$ cat src/rtl/cpu_seq_pkg.sv
// Shared encodings for the CPU_5 fetch/execute sequencer: states, instruction fields,
// the ALU opcode map it drives, and the control opcodes it executes itself.
package cpu_seq_pkg;

  localparam int INSTR_W = 14;
  localparam int OPC_W   = 6;
  localparam int OPND_W  = 8;
  localparam int OPC_MSB = 13;
  localparam int OPC_LSB = 8;
  localparam int OPND_MSB = 7;
  localparam int OPND_LSB = 0;

  // ALU opcode map, kept identical to the ALU's own encoding
  localparam logic [OPC_W-1:0] OP_AND_A_B = 6'h00;
  localparam logic [OPC_W-1:0] OP_OR_A_B  = 6'h01;
  localparam logic [OPC_W-1:0] OP_XOR_A_B = 6'h02;
  localparam logic [OPC_W-1:0] OP_ADD_A_B = 6'h03;
  localparam logic [OPC_W-1:0] OP_INC_A   = 6'h04;
  localparam logic [OPC_W-1:0] OP_DEC_A   = 6'h05;
  localparam logic [OPC_W-1:0] OP_SHL_A   = 6'h06;
  localparam logic [OPC_W-1:0] OP_SHR_A   = 6'h07;
  localparam logic [OPC_W-1:0] OP_INC_B   = 6'h08;
  localparam logic [OPC_W-1:0] OP_DEC_B   = 6'h09;
  localparam logic [OPC_W-1:0] OP_SHL_B   = 6'h0A;
  localparam logic [OPC_W-1:0] OP_SHR_B   = 6'h0B;

  // Control opcodes live in 0x20.. so they never alias an ALU operation
  localparam logic [OPC_W-1:0] OP_LDA  = 6'h20;
  localparam logic [OPC_W-1:0] OP_LDB  = 6'h21;
  localparam logic [OPC_W-1:0] OP_JMP  = 6'h22;
  localparam logic [OPC_W-1:0] OP_JZ   = 6'h23;
  localparam logic [OPC_W-1:0] OP_JC   = 6'h24;
  localparam logic [OPC_W-1:0] OP_OUTA = 6'h25;
  localparam logic [OPC_W-1:0] OP_HLT  = 6'h26;
  localparam logic [OPC_W-1:0] OP_NOP  = 6'h27;

  localparam logic [1:0] BR_NONE = 2'd0;
  localparam logic [1:0] BR_JMP  = 2'd1;
  localparam logic [1:0] BR_JZ   = 2'd2;
  localparam logic [1:0] BR_JC   = 2'd3;

  typedef enum logic [1:0] {
    ST_FETCH    = 2'd0,
    ST_EXEC     = 2'd1,
    ST_OUT_WAIT = 2'd2,
    ST_HALT     = 2'd3
  } seq_state_t;

endpackage

$ cat src/rtl/seq_decode.sv
// Combinational opcode decode for the sequencer: ALU op select, destination,
// load/branch/output/halt controls. Unknown opcodes decode to a NOP.
module seq_decode
  import cpu_seq_pkg::*;
(
  input  logic [OPC_W-1:0] i_opcode,
  output logic             o_alu_en,
  output logic [OPC_W-1:0] o_alu_op,
  output logic             o_dest_b,
  output logic             o_load,
  output logic [1:0]       o_branch,
  output logic             o_out,
  output logic             o_halt
);

  always_comb begin
    o_alu_en = 1'b0;
    o_alu_op = OP_AND_A_B;
    o_dest_b = 1'b0;
    o_load   = 1'b0;
    o_branch = BR_NONE;
    o_out    = 1'b0;
    o_halt   = 1'b0;
    case (i_opcode)
      OP_AND_A_B, OP_OR_A_B, OP_XOR_A_B, OP_ADD_A_B,
      OP_INC_A, OP_DEC_A, OP_SHL_A, OP_SHR_A: begin
        o_alu_en = 1'b1;
        o_alu_op = i_opcode;
      end
      OP_INC_B, OP_DEC_B, OP_SHL_B, OP_SHR_B: begin
        o_alu_en = 1'b1;
        o_alu_op = i_opcode;
        o_dest_b = 1'b1;
      end
      OP_LDA:  o_load = 1'b1;
      OP_LDB: begin
        o_load   = 1'b1;
        o_dest_b = 1'b1;
      end
      OP_JMP:  o_branch = BR_JMP;
      OP_JZ:   o_branch = BR_JZ;
      OP_JC:   o_branch = BR_JC;
      OP_OUTA: o_out = 1'b1;
      OP_HLT:  o_halt = 1'b1;
      default: ;
    endcase
  end

endmodule

$ cat src/rtl/four_bit_exec_sequencer.sv
// Two-cycle fetch/execute sequencer feeding the 4-bit ALU; holds PC, A, B and {Z,C}.
// Optional FOUR_BIT_SEQ_SINGLE_STEP_EN adds a `step` strobe that gates leaving FETCH.
module four_bit_exec_sequencer
  import cpu_seq_pkg::*;
#(
  parameter int PC_W = 8
) (
  input  logic               clk,
  input  logic               reset,
  output logic [PC_W-1:0]    rom_addr,
  input  logic [INSTR_W-1:0] rom_data,
  output logic [OPC_W-1:0]   alu_opcode,
  output logic [3:0]         alu_a,
  output logic [3:0]         alu_b,
  input  logic [3:0]         alu_r,
  input  logic               alu_zf,
  input  logic               alu_cf,
  output logic [3:0]         out_data,
  output logic               out_valid,
  input  logic               out_ready,
  output logic               halted
`ifdef FOUR_BIT_SEQ_SINGLE_STEP_EN
  ,
  input  logic               step
`endif
);

  seq_state_t        r_state, w_state_nxt;
  logic [PC_W-1:0]   r_pc, w_pc_nxt, w_pc_inc, w_target;
  logic [3:0]        r_a, r_b, w_a_nxt, w_b_nxt;
  logic              r_z, r_c, w_z_nxt, w_c_nxt;
  logic [3:0]        r_out_data, w_out_data_nxt;
  logic              r_out_valid, w_out_valid_nxt;
  logic              w_fetch_go;
  logic [OPC_W-1:0]  w_opcode, w_alu_op;
  logic [OPND_W-1:0] w_operand;
  logic              w_alu_en, w_dest_b, w_load, w_out, w_halt;
  logic [1:0]        w_branch;

  assign w_opcode  = rom_data[OPC_MSB:OPC_LSB];
  assign w_operand = rom_data[OPND_MSB:OPND_LSB];
  assign w_target  = PC_W'(w_operand);
  assign w_pc_inc  = r_pc + PC_W'(1);

`ifdef FOUR_BIT_SEQ_SINGLE_STEP_EN
  assign w_fetch_go = step;
`else
  assign w_fetch_go = 1'b1;
`endif

  seq_decode u_decode (
    .i_opcode (w_opcode),
    .o_alu_en (w_alu_en),
    .o_alu_op (w_alu_op),
    .o_dest_b (w_dest_b),
    .o_load   (w_load),
    .o_branch (w_branch),
    .o_out    (w_out),
    .o_halt   (w_halt)
  );

  // The ROM address is the PC itself, so the word is already being read during FETCH
  assign rom_addr  = r_pc;
  assign out_data  = r_out_data;
  assign out_valid = r_out_valid;
  assign halted    = (r_state == ST_HALT);

  always_comb begin
    w_state_nxt     = r_state;
    w_pc_nxt        = r_pc;
    w_a_nxt         = r_a;
    w_b_nxt         = r_b;
    w_z_nxt         = r_z;
    w_c_nxt         = r_c;
    w_out_data_nxt  = r_out_data;
    w_out_valid_nxt = r_out_valid;
    alu_opcode      = OP_AND_A_B;
    alu_a           = r_a;
    alu_b           = r_b;
    case (r_state)
      ST_FETCH: if (w_fetch_go) w_state_nxt = ST_EXEC;
      ST_EXEC: begin
        w_state_nxt = ST_FETCH;
        w_pc_nxt    = w_pc_inc;
        if (w_alu_en) begin
          alu_opcode = w_alu_op;
          if (w_dest_b) begin
            alu_a   = r_b;
            w_b_nxt = alu_r;
          end else begin
            w_a_nxt = alu_r;
          end
          w_z_nxt = alu_zf;
          w_c_nxt = alu_cf;
        end
        if (w_load) begin
          if (w_dest_b) w_b_nxt = w_operand[3:0];
          else          w_a_nxt = w_operand[3:0];
        end
        case (w_branch)
          BR_JMP:  w_pc_nxt = w_target;
          BR_JZ:   if (r_z) w_pc_nxt = w_target;
          BR_JC:   if (r_c) w_pc_nxt = w_target;
          default: ;
        endcase
        if (w_out) begin
          w_out_data_nxt  = r_a;
          w_out_valid_nxt = 1'b1;
          w_state_nxt     = ST_OUT_WAIT;
        end
        if (w_halt) begin
          w_pc_nxt    = r_pc;
          w_state_nxt = ST_HALT;
        end
      end
      ST_OUT_WAIT: begin
        if (out_ready) begin
          w_out_valid_nxt = 1'b0;
          w_state_nxt     = ST_FETCH;
        end
      end
      ST_HALT: ;
      default: w_state_nxt = ST_FETCH;
    endcase
  end

  always_ff @(posedge clk) begin
    if (reset) begin
      r_state     <= ST_FETCH;
      r_pc        <= '0;
      r_a         <= '0;
      r_b         <= '0;
      r_z         <= 1'b0;
      r_c         <= 1'b0;
      r_out_data  <= '0;
      r_out_valid <= 1'b0;
    end else begin
      r_state     <= w_state_nxt;
      r_pc        <= w_pc_nxt;
      r_a         <= w_a_nxt;
      r_b         <= w_b_nxt;
      r_z         <= w_z_nxt;
      r_c         <= w_c_nxt;
      r_out_data  <= w_out_data_nxt;
      r_out_valid <= w_out_valid_nxt;
    end
  end

endmodule
$ cat config.mk
export PLATFORM = asap7
export DESIGN_NAME = four_bit_exec_sequencer
export DESIGN_NICKNAME = d
export VERILOG_FILES = /design/src/rtl/cpu_seq_pkg.sv /design/src/rtl/seq_decode.sv /design/src/rtl/four_bit_exec_sequencer.sv
export SDC_FILE = /design/constraint.sdc
export NUM_CORES = 1
export LEC_CHECK = 0
export BUFFER_PORTS_ARGS = -buffer_cell BUFx2_ASAP7_75t_R
export CAP_MARGIN = 15
export CORE_AREA = 2 2 9.9 10.1
export CORNER = WC
export CTS_CLUSTER_SIZE = 25
export DETAILED_ROUTE_END_ITERATION = 8
export DIE_AREA = 0 0 11.9 12.1
export GPL_TIMING_DRIVEN = 0
export PLACE_DENSITY = 0.63
export RECOVER_POWER = 25
export SLEW_MARGIN = 5
export SYNTH_ARGS = -nofsm -noshare
export SYNTH_HDL_FRONTEND = slang
export SYNTH_HIERARCHICAL = 1
export SYNTH_MINIMUM_KEEP_SIZE = 0
export SYNTH_SLANG_ARGS = --single-unit
$ cat constraint.sdc
# times in ps, capacitances in fF
create_clock -name clk -period 820 [get_ports clk]
set_clock_uncertainty 10 [all_clocks]
set_input_delay 123 -clock clk [delete_from_list [all_inputs] [get_ports clk]]
set_output_delay 123 -clock clk [all_outputs]
set_load 2 [all_outputs]
; ---- Word level (Yosys, flattened, before mapping)
; Index checks and enable logic that the tools add are counted.
[word_totals]
regBits = 25
in_bits = 23
output_inout_bits = 28
word_cells = 78
[op_classes]
n_addsub = 1
n_eq_ne = 26
muxes = 30
bitwise_logic = 1
reduce_logical = 12
[ops]
columns = operator, count
row1 = 2-to-1 mux 4 bit, 11
row2 = equality test 6 bit (second input constant), 7
row3 = equality test 6 x 3 -> 1 bit (second input constant), 4
row4 = equality test 6 x 4 -> 1 bit (second input constant), 4
row5 = one-hot mux 8 bit (3 select lines), 1
row6 = 2-to-1 mux 6 bit, 3
row7 = 2-to-1 mux 8 bit, 2
row8 = equality test 6 x 2 -> 1 bit (second input constant), 2
row9 = one-hot mux 2 bit (3 select lines), 2
row10 = OR reduction 12 bit, 1
row11 = adder 8 x 1 -> 8 bit (second input constant), 1
row12 = equality test 2 bit (second input constant), 4
row13 = AND reduction 2 bit, 4
row14 = 2-to-1 mux 1 bit, 7
row15 = equality test 6 x 1 -> 1 bit (second input constant), 1
row16 = logical NOT 6 bit, 1
row17 = 2-to-1 mux 2 bit, 3
row18 = OR reduction 5 bit, 1
row19 = equality test 2 x 1 -> 1 bit (second input constant), 2
row20 = AND reduction 3 bit, 1
row21 = nonzero test 3 bit, 1
row22 = logical NOT 2 bit, 1
row23 = inequality test 2 x 1 -> 1 bit (second input constant), 1
row24 = inequality test 2 bit (second input constant), 1
row25 = 4 further kinds, 4

; ---- Depth between registers and ports, before layout
; Gate-level depths: netlist of the first run.
[depth]
ltp_word = 7
ltp_mapped = 9
mapped_depth_nobuf = 8

; ---- Cells and area by module
; Netlist of the first run, hierarchy kept.
[by_module_without_submodules]
columns = mod, n_inst, cells_per_inst, area_per_inst_um2, seq_area_each_um2
row1 = four_bit_exec_sequencer, 1, 201, 22.293, 7.290
row2 = seq_decode, 1, 30, 2.829, 0.000

; ---- Worst setup path after synthesis of the first run
; Ideal clock, no wire load.
[synth_timing]
path_type = input -> output
startpoint = input rom_data[12]
endpoint = output alu_a[0]
arrival_time_ps = 392.5
required_ps = 687.0
setup_slack_ps = 294.5
cell_stages = 7
path_buffers = 2
path_cell_list = NOR2x1 OA21x2 BUFx6f AND3x1 BUFx2 NAND2x1 OA21x2
[synth_rtl]
columns = element, line
row1 = "start, declared", four_bit_exec_sequencer.sv:11  ; input logic [INSTR_W-1:0] rom_data,
row2 = equality test 6 x 1 -> 1 bit (tied with other cells), seq_decode.sv:24  ; case (i_opcode)
row3 = OR reduction 12 bit (no line) *, --
row4 = 2-to-1 mux 1 bit *, seq_decode.sv:24
row5 = named net w_alu_en, four_bit_exec_sequencer.sv:37  ; logic w_alu_en, w_dest_b, w_load, w_out, w_halt;
row6 = 2-to-1 mux 4 bit *, four_bit_exec_sequencer.sv:85  ; if (w_alu_en) begin
row7 = 2-to-1 mux 4 bit *, four_bit_exec_sequencer.sv:80  ; case (r_state)
row8 = "end, declared", four_bit_exec_sequencer.sv:13  ; output logic [3:0] alu_a,
; Mark *: on every way through the listed nets, which the timed path passes. The rest lies on a longest branch.

; ---- Worst setup path in the final report of the first run
[layout_timing]
startpoint = input rom_data[10]
endpoint = output alu_a[1]
; Same word-level chain as after synthesis.

==> flow_summary.ini, run 1 <==
[drt]
viasPerCell = 5.78
vias = 1978
detail-route-antenna-nets = 0
initialDrtViolationCount = 49
first_pass_iters = 2
drc = 0
routedWlPerCell_um = 1.59
wirelength_um = 543

[worst_setup_path]
cp_max_fo = 10
endpoint_kind = output port
critPathKind = in -> out
required_ps = 687
crit_top_cell = BUFx2
cpMaxStageDelayCell = AND3x1
rr_worst_depth = 6
r2r-end = rom_addr[7]
r2r_slack_ps = 414
critical-path-max-stage-delay_ps = 68
cp-startpoint = rom_data[10]
start_kind = primary input
worstPathCellList = BUFx2, INVx1, OA21x2, BUFx2, AND3x1, BUFx2, NAND2x1, OA21x2, BUFx2
cp.arrival_ps = 507
reg2reg_from = rom_addr[0]
crit_end = alu_a[1]

[sta]
finalCritPeriodShare_pct = 78.0
min_period_ps = 640
hold_viol_final = 0
finalSetupViolations = 0
max_slew.worst_pin.slew_ps = 125
finalSetupTns_ps = 0
fmax_mhz = 1560
report.final.slew_viol_count = 0
rsz0062_at_grt = no
max-slew-margin-rel_pct = 61.0

[cts]
clk_latency_ps = 74
numCtsBuffers = 3
cts-hold-fix-buffers = 0
post-cts-setup-buffers = 0
path_clk_slew_ps = 65
tritoncts = done
ctsResizeCount = 0
cts_num_sinks = 25
cts-root-buf = BUFx2
cts_htree_levels = 1
clockBufferDepth = 2

[grt]
gr-total-overflow = 0
grt_use_total_pct = 4.63
grt_pass1_wl_um = 885
grt_max_degree = 14
grt_pass1_vias = 1925

[logic_synthesis]
yosysTopAreaCell = DFFHQNx1
syn_area_um2 = 25.1
synth_common_cells = 39 x INVx1, 25 x DFFHQNx1, 21 x OA21x2, 18 x AO21x1, 18 x BUFx2
postSynthCellCount = 231
synth-seq-cells = 25
yosysUniqueCellTypes = 30
synth_top_area_share_pct = 29.0
synth.yosys.seq_area_share_pct = 29.0
async_reset_ff_share_pct = 0
ys_top_cells_by_area = DFFHQNx1 29%, OA21x2 8.5%, OA211x2 7.0%, INVx1 6.8%, AO21x1 6.3%
synth.most_common_cell = INVx1
synthFlopType = DFFHQNx1
syn_avg_cell_area_um2 = 0.109
ys.warnings.count = 33

[floorplan]
num_rows = 29
io_pins = 51
start_util_pct = 41.0
dieArea_um2 = 144
chipHeight_um = 12.1
fp.coreArea_um2 = 61.3
fp.dieW_um = 11.9

[cells_and_area]
multi_input_area_um2 = 13.6
drive_gt1_share_pct = 51.1
nNetsFinal = 308
nFillCells = 367
area_growth_pct = 21.3
ff_latch_area_um2 = 7.29
fin_area_um2 = 30.5
n_antenna_cell = 0

[power]
ir_drop_uv = 542
p_leak_nw = 472
power.density_nw_per_um2 = 1710

[min_path]
hold_path_class = in -> reg

[placed_design]
place.port_buffers = 48
dpl_cell_area_um2 = 30.4
dp_hpwl_um = 458
gp_congestion = 0.516

[job]
maxCapViolCount = 0

[outcome]
status = finished, final reports clean
## cells by family after synthesis
kind of cell,synth area share [%]
compound gates,29.0
xor+xnor,0.638
buf+inv,16.5
flops,29.0
other cells,0.174
simple gates,24.6
## where the power goes
group          switching, mW  internal, mW  total [mW]
sequential          0.000409        0.0290      0.0294
combinational        0.00488       0.00504      0.0103
clock                0.00836       0.00388      0.0123
total                 0.0137        0.0379      0.0520
## layer usage
| layer | share of wire (%) | routed length (µm) | track usage [%] | vias to the layer above |
|---|---|---|---|---|
| M1 | - | - | - | 857 |
| M2 | 39 | 213 | 9.78 | 999 |
| M3 | 45 | 244 | 8.86 | 90 |
| M4 | 9.6 | 52 | 2.23 | 32 |
| M5 | 5.9 | 32 | 1.74 | 0 |
| M6 | 0 | 0 | 0 | 0 |
| M7 | 0 | 0 | 0 | - |
## cells in the final DEF, fill, tap and decap left out
| cell type | n |
|---|---|
| AND4x1 | 1 |
| OR5x2 | 1 |
| BUFx6f | 1 |
| AND3x1 | 9 |
| AND4x2 | 2 |
| INVx2 | 1 |
| AO32x1 | 6 |
| AND2x2 | 17 |
| NOR2x1 | 13 |
| OA21x2 | 21 |
| INVx1 | 40 |
| BUFx3 | 5 |
| INVx3 | 2 |
| TIELOx1 | 2 |
| OAI21x1 | 2 |
| AND2x4 | 2 |
| BUFx2 | 72 |
| NOR2x2 | 1 |
| OR4x1 | 3 |
| OR2x4 | 2 |
| AO22x1 | 5 |
| AO21x1 | 18 |
| AOI21x1 | 2 |
| DFFHQNx1 | 25 |
| XOR2x2 | 1 |
| OA211x2 | 15 |
| OR3x1 | 6 |
| OR2x2 | 2 |
| NAND2x1 | 7 |
## state kept, by name, summed over array words and instances, names as in the netlist
register / cells
alu_b: 4
r_state: 2
r_c: 1
r_a: 4
out_valid: 1
r_z: 1
rom_addr: 8
out_data: 4
## worst max-delay path: cells and delay by family
family                 cells  cell delay [ps]
buffers and inverters      5              201
AOI/OAI and AO/OA          2               81
and+or+nand+nor            2               99
## cell type report
cell class,count,area share [%]
Buffer,26,6.70
Tie cell,2,0.287
Clock buffer,4,0.957
Inverter,43,6.41
Sequential cell,25,23.9
Tap cell,58,5.55
Multi-Input combinational cell,136,44.7
Timing Repair Buffer,48,11.5
## metrics by stage
| stage | power (mW) | worst slack, ps | hold slack, ps | util, % | std cells |
|---|---|---|---|---|---|
| after floorplan | 0.0380 | 294 | 101 | - | 232 |
| after global placement | 0.0413 | 205 | 103 | 49.5 | 338 |
| after detailed placement | 0.0413 | 203 | 104 | 49.5 | 338 |
| after CTS | 0.0530 | 203 | 47.3 | 50.0 | 342 |
| after global routing | 0.0542 | 159 | 43.2 | 49.7 | 342 |
| final | 0.0520 | 180 | 49.9 | 49.7 | 342 |
## how the worst min path moves through the flow
| stage | start | slack, ps | cells past startpoint | end |
|---|---|---|---|---|
| 2_1_floorplan | alu_b[0] | 101 | 2 | alu_b[0] |
| 3_3_place_gp | r_a[3] | 103 | 2 | r_a[3] |
| 3_5_place_dp | alu_b[3] | 104 | 2 | alu_b[3] |
| 4_1_cts | reset | 47 | 2 | r_state[1] |
| 5_1_grt | reset | 43 | 2 | r_state[1] |
| 6_report | reset | 50 | 2 | r_state[1] |
Power figures use the tool's default switching activity.
==> run 2: changes to the inputs <==
ABC_AREA = 1   (was default)
CORE_AREA = 2 2 10 10.2   (was 2 2 9.9 10.1)
DIE_AREA = 0 0 12 12.2   (was 0 0 11.9 12.1)
PLACE_DENSITY = 0.66   (was 0.63)
clock period = 560 ps   (was 820 ps; I/O delays follow)
==> flow_summary.ini, run 2 <==
[drt]
vias = 1926
drc = 0
detail-route-antenna-nets = 0
initialDrtViolationCount = 19
routedWlPerCell_um = 1.57
wirelength_um = 535
viasPerCell = 5.65
first_pass_iters = 2

[cells_and_area]
fin_cells = 341
n_antenna_cell = 0
largest_register_ffs = 8
layout_common_cells = 57 x BUFx2, 36 x INVx1, 28 x NOR2x1
area_growth_pct = 22.3
final_common_cell = BUFx2
nNetsFinal = 307
drive_gt1_share_pct = 35.3

[logic_synthesis]
postSynthCellCount = 230
yosysTopAreaCell = DFFHQNx1
synth_common_cells = 35 x INVx1, 28 x NOR2x1, 25 x DFFHQNx1, 22 x NAND2x1, 16 x OA21x2
async_reset_ff_share_pct = 0
synth.most_common_cell = INVx1
synth.yosys.seq_area_share_pct = 28.1
yosysUniqueCellTypes = 25
syn_area_um2 = 26.0
synth-seq-cells = 25
synth_top_area_share_pct = 28.1
syn_avg_cell_area_um2 = 0.113
ys.warnings.count = 33
synthFlopType = DFFHQNx1
ys_top_cells_by_area = DFFHQNx1 28%, NOR2x1 9.4%, NAND2x1 7.4%, AOI21x1 6.3%, OA21x2 6.3%

[cts]
numCtsBuffers = 3
tritoncts = done
cts_num_sinks = 25
cts-root-buf = BUFx2
clockBufferDepth = 2
cts_htree_levels = 1
clk_latency_ps = 76
cts-hold-fix-buffers = 0
ctsResizeCount = 0
post-cts-setup-buffers = 0
path_clk_slew_ps = 70

[worst_setup_path]
start_kind = primary input
critical-path-max-stage-delay_ps = 60
cp.arrival_ps = 436
cpMaxStageDelayCell = NOR2x1
endpoint_kind = output port
r2r_slack_ps = 119
required_ps = 466
critPathKind = in -> out
cp_max_fo = 8
worstPathCellList = BUFx2, INVx2, NOR2x2, NAND2x1, OAI21x1, NAND2x1, NOR2x1, NOR2x1, AO21x1, BUFx2

[sta]
finalCritPeriodShare_pct = 94.6
min_period_ps = 530
finalSetupViolations = 0
rsz0062_at_grt = no
fmax_mhz = 1890
max_slew.worst_pin.slew_ps = 116
max-slew-margin-rel_pct = 63.7
finalSetupTns_ps = 0
hold_viol_final = 0
timing.hold.ws_ps = 20.7
report.final.slew_viol_count = 0

[power]
ir_drop_uv = 1190
p_leak_nw = 431
p_clk_share_pct = 33.7
power.density_nw_per_um2 = 2970
p_sw_share_pct = 26.1
p_seq_share_pct = 46.9
p_int_mw = 0.0692
p_comb_share_pct = 19.4
switchingPower_mw = 0.0246

[grt]
gr-total-overflow = 0
grt_pass1_vias = 1851
grt_pass1_wl_um = 877
grt_max_degree = 16
grt_use_total_pct = 4.46

[outcome]
status = finished, final reports clean

[floorplan]
fp.dieW_um = 12
chipHeight_um = 12.2
io_pins = 51
dieArea_um2 = 146
fp.coreArea_um2 = 62.2
num_rows = 29
start_util_pct = 41.8

[placed_design]
gp_congestion = 0.550
placed_cells = 337
place.port_buffers = 48
dp_hpwl_um = 453

[job]
maxCapViolCount = 0

[min_path]
hold_path_class = in -> reg
==> run 2: routing by layer <==
layer / routed length (µm) / track usage, % / vias up
M7: 0 / 0 / -
M6: 0 / 0 / 0
M5: 35 / 2.02 / 0
M4: 35 / 1.35 / 27
M3: 242 / 8.81 / 82
M2: 221 / 9.49 / 973
M1: - / - / 844
==> run 2: final timing paths <==
kind / startpoint / to / cells past startpoint
worst max-delay path: rom_data[13] / alu_a[1] / 10
worst min-delay path: rom_data[4] / rom_addr[4] / 3
worst max register to register: r_state[0] / r_a[2] / 7
worst min register to register: out_data[0] / out_data[0] / 1
==> run 2: area by class of cell <==
type	count	area, µm²
fill	362	30.4
multi-input combinational	153	15.8
sequential	25	7.29
timing repair buffer	48	3.50
inverter	43	2.04
tap	58	1.69
buffer	8	0.729
clock buffer	4	0.656
tie	2	0.0875
==> run 2: logic make-up (layout without fill, tap and decap cells) <==
group | count (synthesis) | after routing | synth area share (%)
AOI/OAI and AO/OA | 69 | 69 | 28.8
xor gates and xnor gates | 1 | 1 | 0.617
buffers and inverters | 51 | 103 | 10.8
DFF | 25 | 25 | 28.1
other | 1 | 2 | 0.168
and+or+nand+nor | 83 | 83 | 31.5
==> run 2: worst max-delay path, delay by kind of cell <==
family | cells | cell delay [ps]
and+or+nand+nor | 5 | 185
buffers and inverters | 3 | 79
AOI/OAI and AO/OA | 2 | 84
==> run 2: metrics by stage <==
step	total power, mW	area, µm²	worst slack [ps]	util, %
after detailed placement	0.0645	31.2	25.0	50.2
after global routing	0.0972	31.8	8.57	51.1
after floorplan	0.0592	26.0	116	-
after global placement	0.0645	31.2	28.8	50.2
after CTS	0.0950	31.9	25.5	51.3
final	0.0943	31.8	30.1	51.1
==> run 2: power by group through the flow <==
stage | registers, mW | clock network (mW) | logic [mW]
after global placement | 0.0460 | 0 | 0.0185
after detailed placement | 0.0460 | 0 | 0.0186
after global routing | 0.0444 | 0.0336 | 0.0193
after CTS | 0.0442 | 0.0321 | 0.0186
after floorplan | 0.0458 | 0 | 0.0134
final | 0.0442 | 0.0318 | 0.0183
==> run 3: changes to the inputs <==
ABC_AREA = default   (was 1)
CORE_AREA = 2 2 9.9 10.1   (was 2 2 10 10.2)
DIE_AREA = 0 0 11.9 12.1   (was 0 0 12 12.2)
==> flow_summary.ini, run 3 (synthesized netlist as in run 1, its figures left out) <==
[drt]
detail-route-antenna-nets = 0
wl_m2_um = 212
drc = 0
first_pass_iters = 2
routedWlPerCell_um = 1.58
initialDrtViolationCount = 54
route.m4.wl_um = 57
wirelength_um = 541
viasPerCell = 5.85
vias = 2001
m3_length_um = 238

[sta]
report.final.slew_viol_count = 0
max-slew-margin-rel_pct = 60.4
layout_setup_ws_ps = 27.0
rsz0062_at_grt = no
min_period_ps = 533
max_slew.worst_pin.slew_ps = 127
finalSetupTns_ps = 0
finalCritPeriodShare_pct = 95.2
hold_viol_final = 0
finalSetupViolations = 0
fmax_mhz = 1880

[floorplan]
dieArea_um2 = 144
fp.coreArea_um2 = 61.3
chipHeight_um = 12.1
io_pins = 51
start_util_pct = 41.0
fp.dieW_um = 11.9
num_rows = 29

[grt]
grt_pass1_vias = 1882
grt_max_degree = 16
gr-total-overflow = 0
grt_use_total_pct = 4.56
grt_pass1_wl_um = 872

[cells_and_area]
final_common_cell = BUFx2
nNetsFinal = 308
drive_gt1_share_pct = 51.4
largest_register_ffs = 8
layout_common_cells = 68 x BUFx2, 40 x INVx1, 25 x DFFHQNx1
nFillCells = 372
n_antenna_cell = 0
multi_input_area_um2 = 13.6
ff_latch_area_um2 = 7.29
fin_util_pct = 50.6
area_growth_pct = 23.4

[cts]
path_clk_slew_ps = 67
clockBufferDepth = 2
cts_num_sinks = 25
numCtsBuffers = 3
cts_htree_levels = 1
tritoncts = done
cts-root-buf = BUFx2
cts-hold-fix-buffers = 0
clk_latency_ps = 78

[min_path]
hold_depth = 2
hold_path_class = in -> reg

[worst_setup_path]
required_ps = 466
critPathKind = reg -> out
r2r_slack_ps = 136
rr_worst_depth = 6
cp_max_fo = 10
cp-startpoint = r_state[0]
r2r-end = rom_addr[7]
crit_end = alu_a[3]
endpoint_kind = output port
cp.arrival_ps = 439
reg2reg_from = rom_addr[0]
start_kind = register

[job]
maxCapViolCount = 0

[power]
power.density_nw_per_um2 = 2910
ir_drop_uv = 1210
p_total_mw = 0.0902
p_leak_nw = 487

[outcome]
status = finished, final reports clean

[placed_design]
dp_hpwl_um = 449
place.port_buffers = 48
dp_slack_ps = 17.3
gp_congestion = 0.529
## run 3: cell types whose count changed in the layout (fill, tap and decap cells not counted), moves of 5 or more
| cell | delta |
|---|---|
| OAI21x1 | -12 |
| AND2x2 | +9 |
| NOR2x1 | -15 |
| OA211x2 | +12 |
| NAND2x1 | -16 |
| NAND3x1 | -8 |
| BUFx3 | +6 |
| OR3x1 | +6 |
| AOI21x1 | -12 |
| OA21x2 | +5 |
| BUFx2 | +11 |
## run 3: final cells by class
cell class                      instances  share of cell area (%)
Clock buffer                            4                    2.12
Timing Repair Buffer                   48                    11.3
Inverter                               43                    6.26
Sequential cell                        25                    23.5
Tap cell                               58                    5.46
Tie cell                                2                   0.282
Multi-Input combinational cell        136                    44.0
Buffer                                 26                    7.10
## run 3: routing by layer
metal	GRT usage, %	vias up	share of wire (%)
M4	2.26	28	11
M7	0	-	0
M2	9.94	1015	39
M1	-	857	-
M5	1.68	0	6.3
M3	8.46	101	44
M6	0	0	0
## run 3: how the worst min path moves through the flow
stage / slack [ps] / startpoint / endpoint
3_3_place_gp: 103 / reset / r_state[1]
4_1_cts: 7 / reset / r_state[1]
3_5_place_dp: 104 / alu_b[0] / alu_b[0]
5_1_grt: 6 / reset / r_state[1]
6_report: 8 / reset / r_state[1]
2_1_floorplan: 65 / reset / r_state[1]
## run 3: what timing repair did
| action | in CTS | in global routing |
|---|---|---|
| pin swaps | 0 | 0 |
| gates resized for setup | 1 | 1 |
| gates cloned | 0 | 0 |
| setup buffers | 0 | 0 |
| endpoints found under the setup margin | 4 | 4 |
## run 3: report_power, final
| part | switching, mW | total (mW) | internal [mW] | leakage (nW) |
|---|---|---|---|---|
| clock | 0.0134 | 0.0318 | 0.0184 | 12.7 |
| combinational | 0.00717 | 0.0153 | 0.00771 | 411 |
| sequential | 0.000599 | 0.0431 | 0.0425 | 63.8 |
## run 3: worst max-delay path, cell delays in order, from the launching register on
cell      delay, ps
DFFHQNx1         87
BUFx3            41
INVx1            23
AND3x2           60
BUFx3            48
NAND2x1          28
OA21x2           41
BUFx2            33
## run 3: through the flow
step / hold slack [ps] / instance area (µm²) / std cells
final: 8.48 / 31.0 / 342
after CTS: 6.56 / 31.0 / 342
after global placement: 103 / 30.4 / 338
after global routing: 6.03 / 31.0 / 342
after floorplan: 65.3 / 25.2 / 232
after detailed placement: 104 / 30.4 / 338
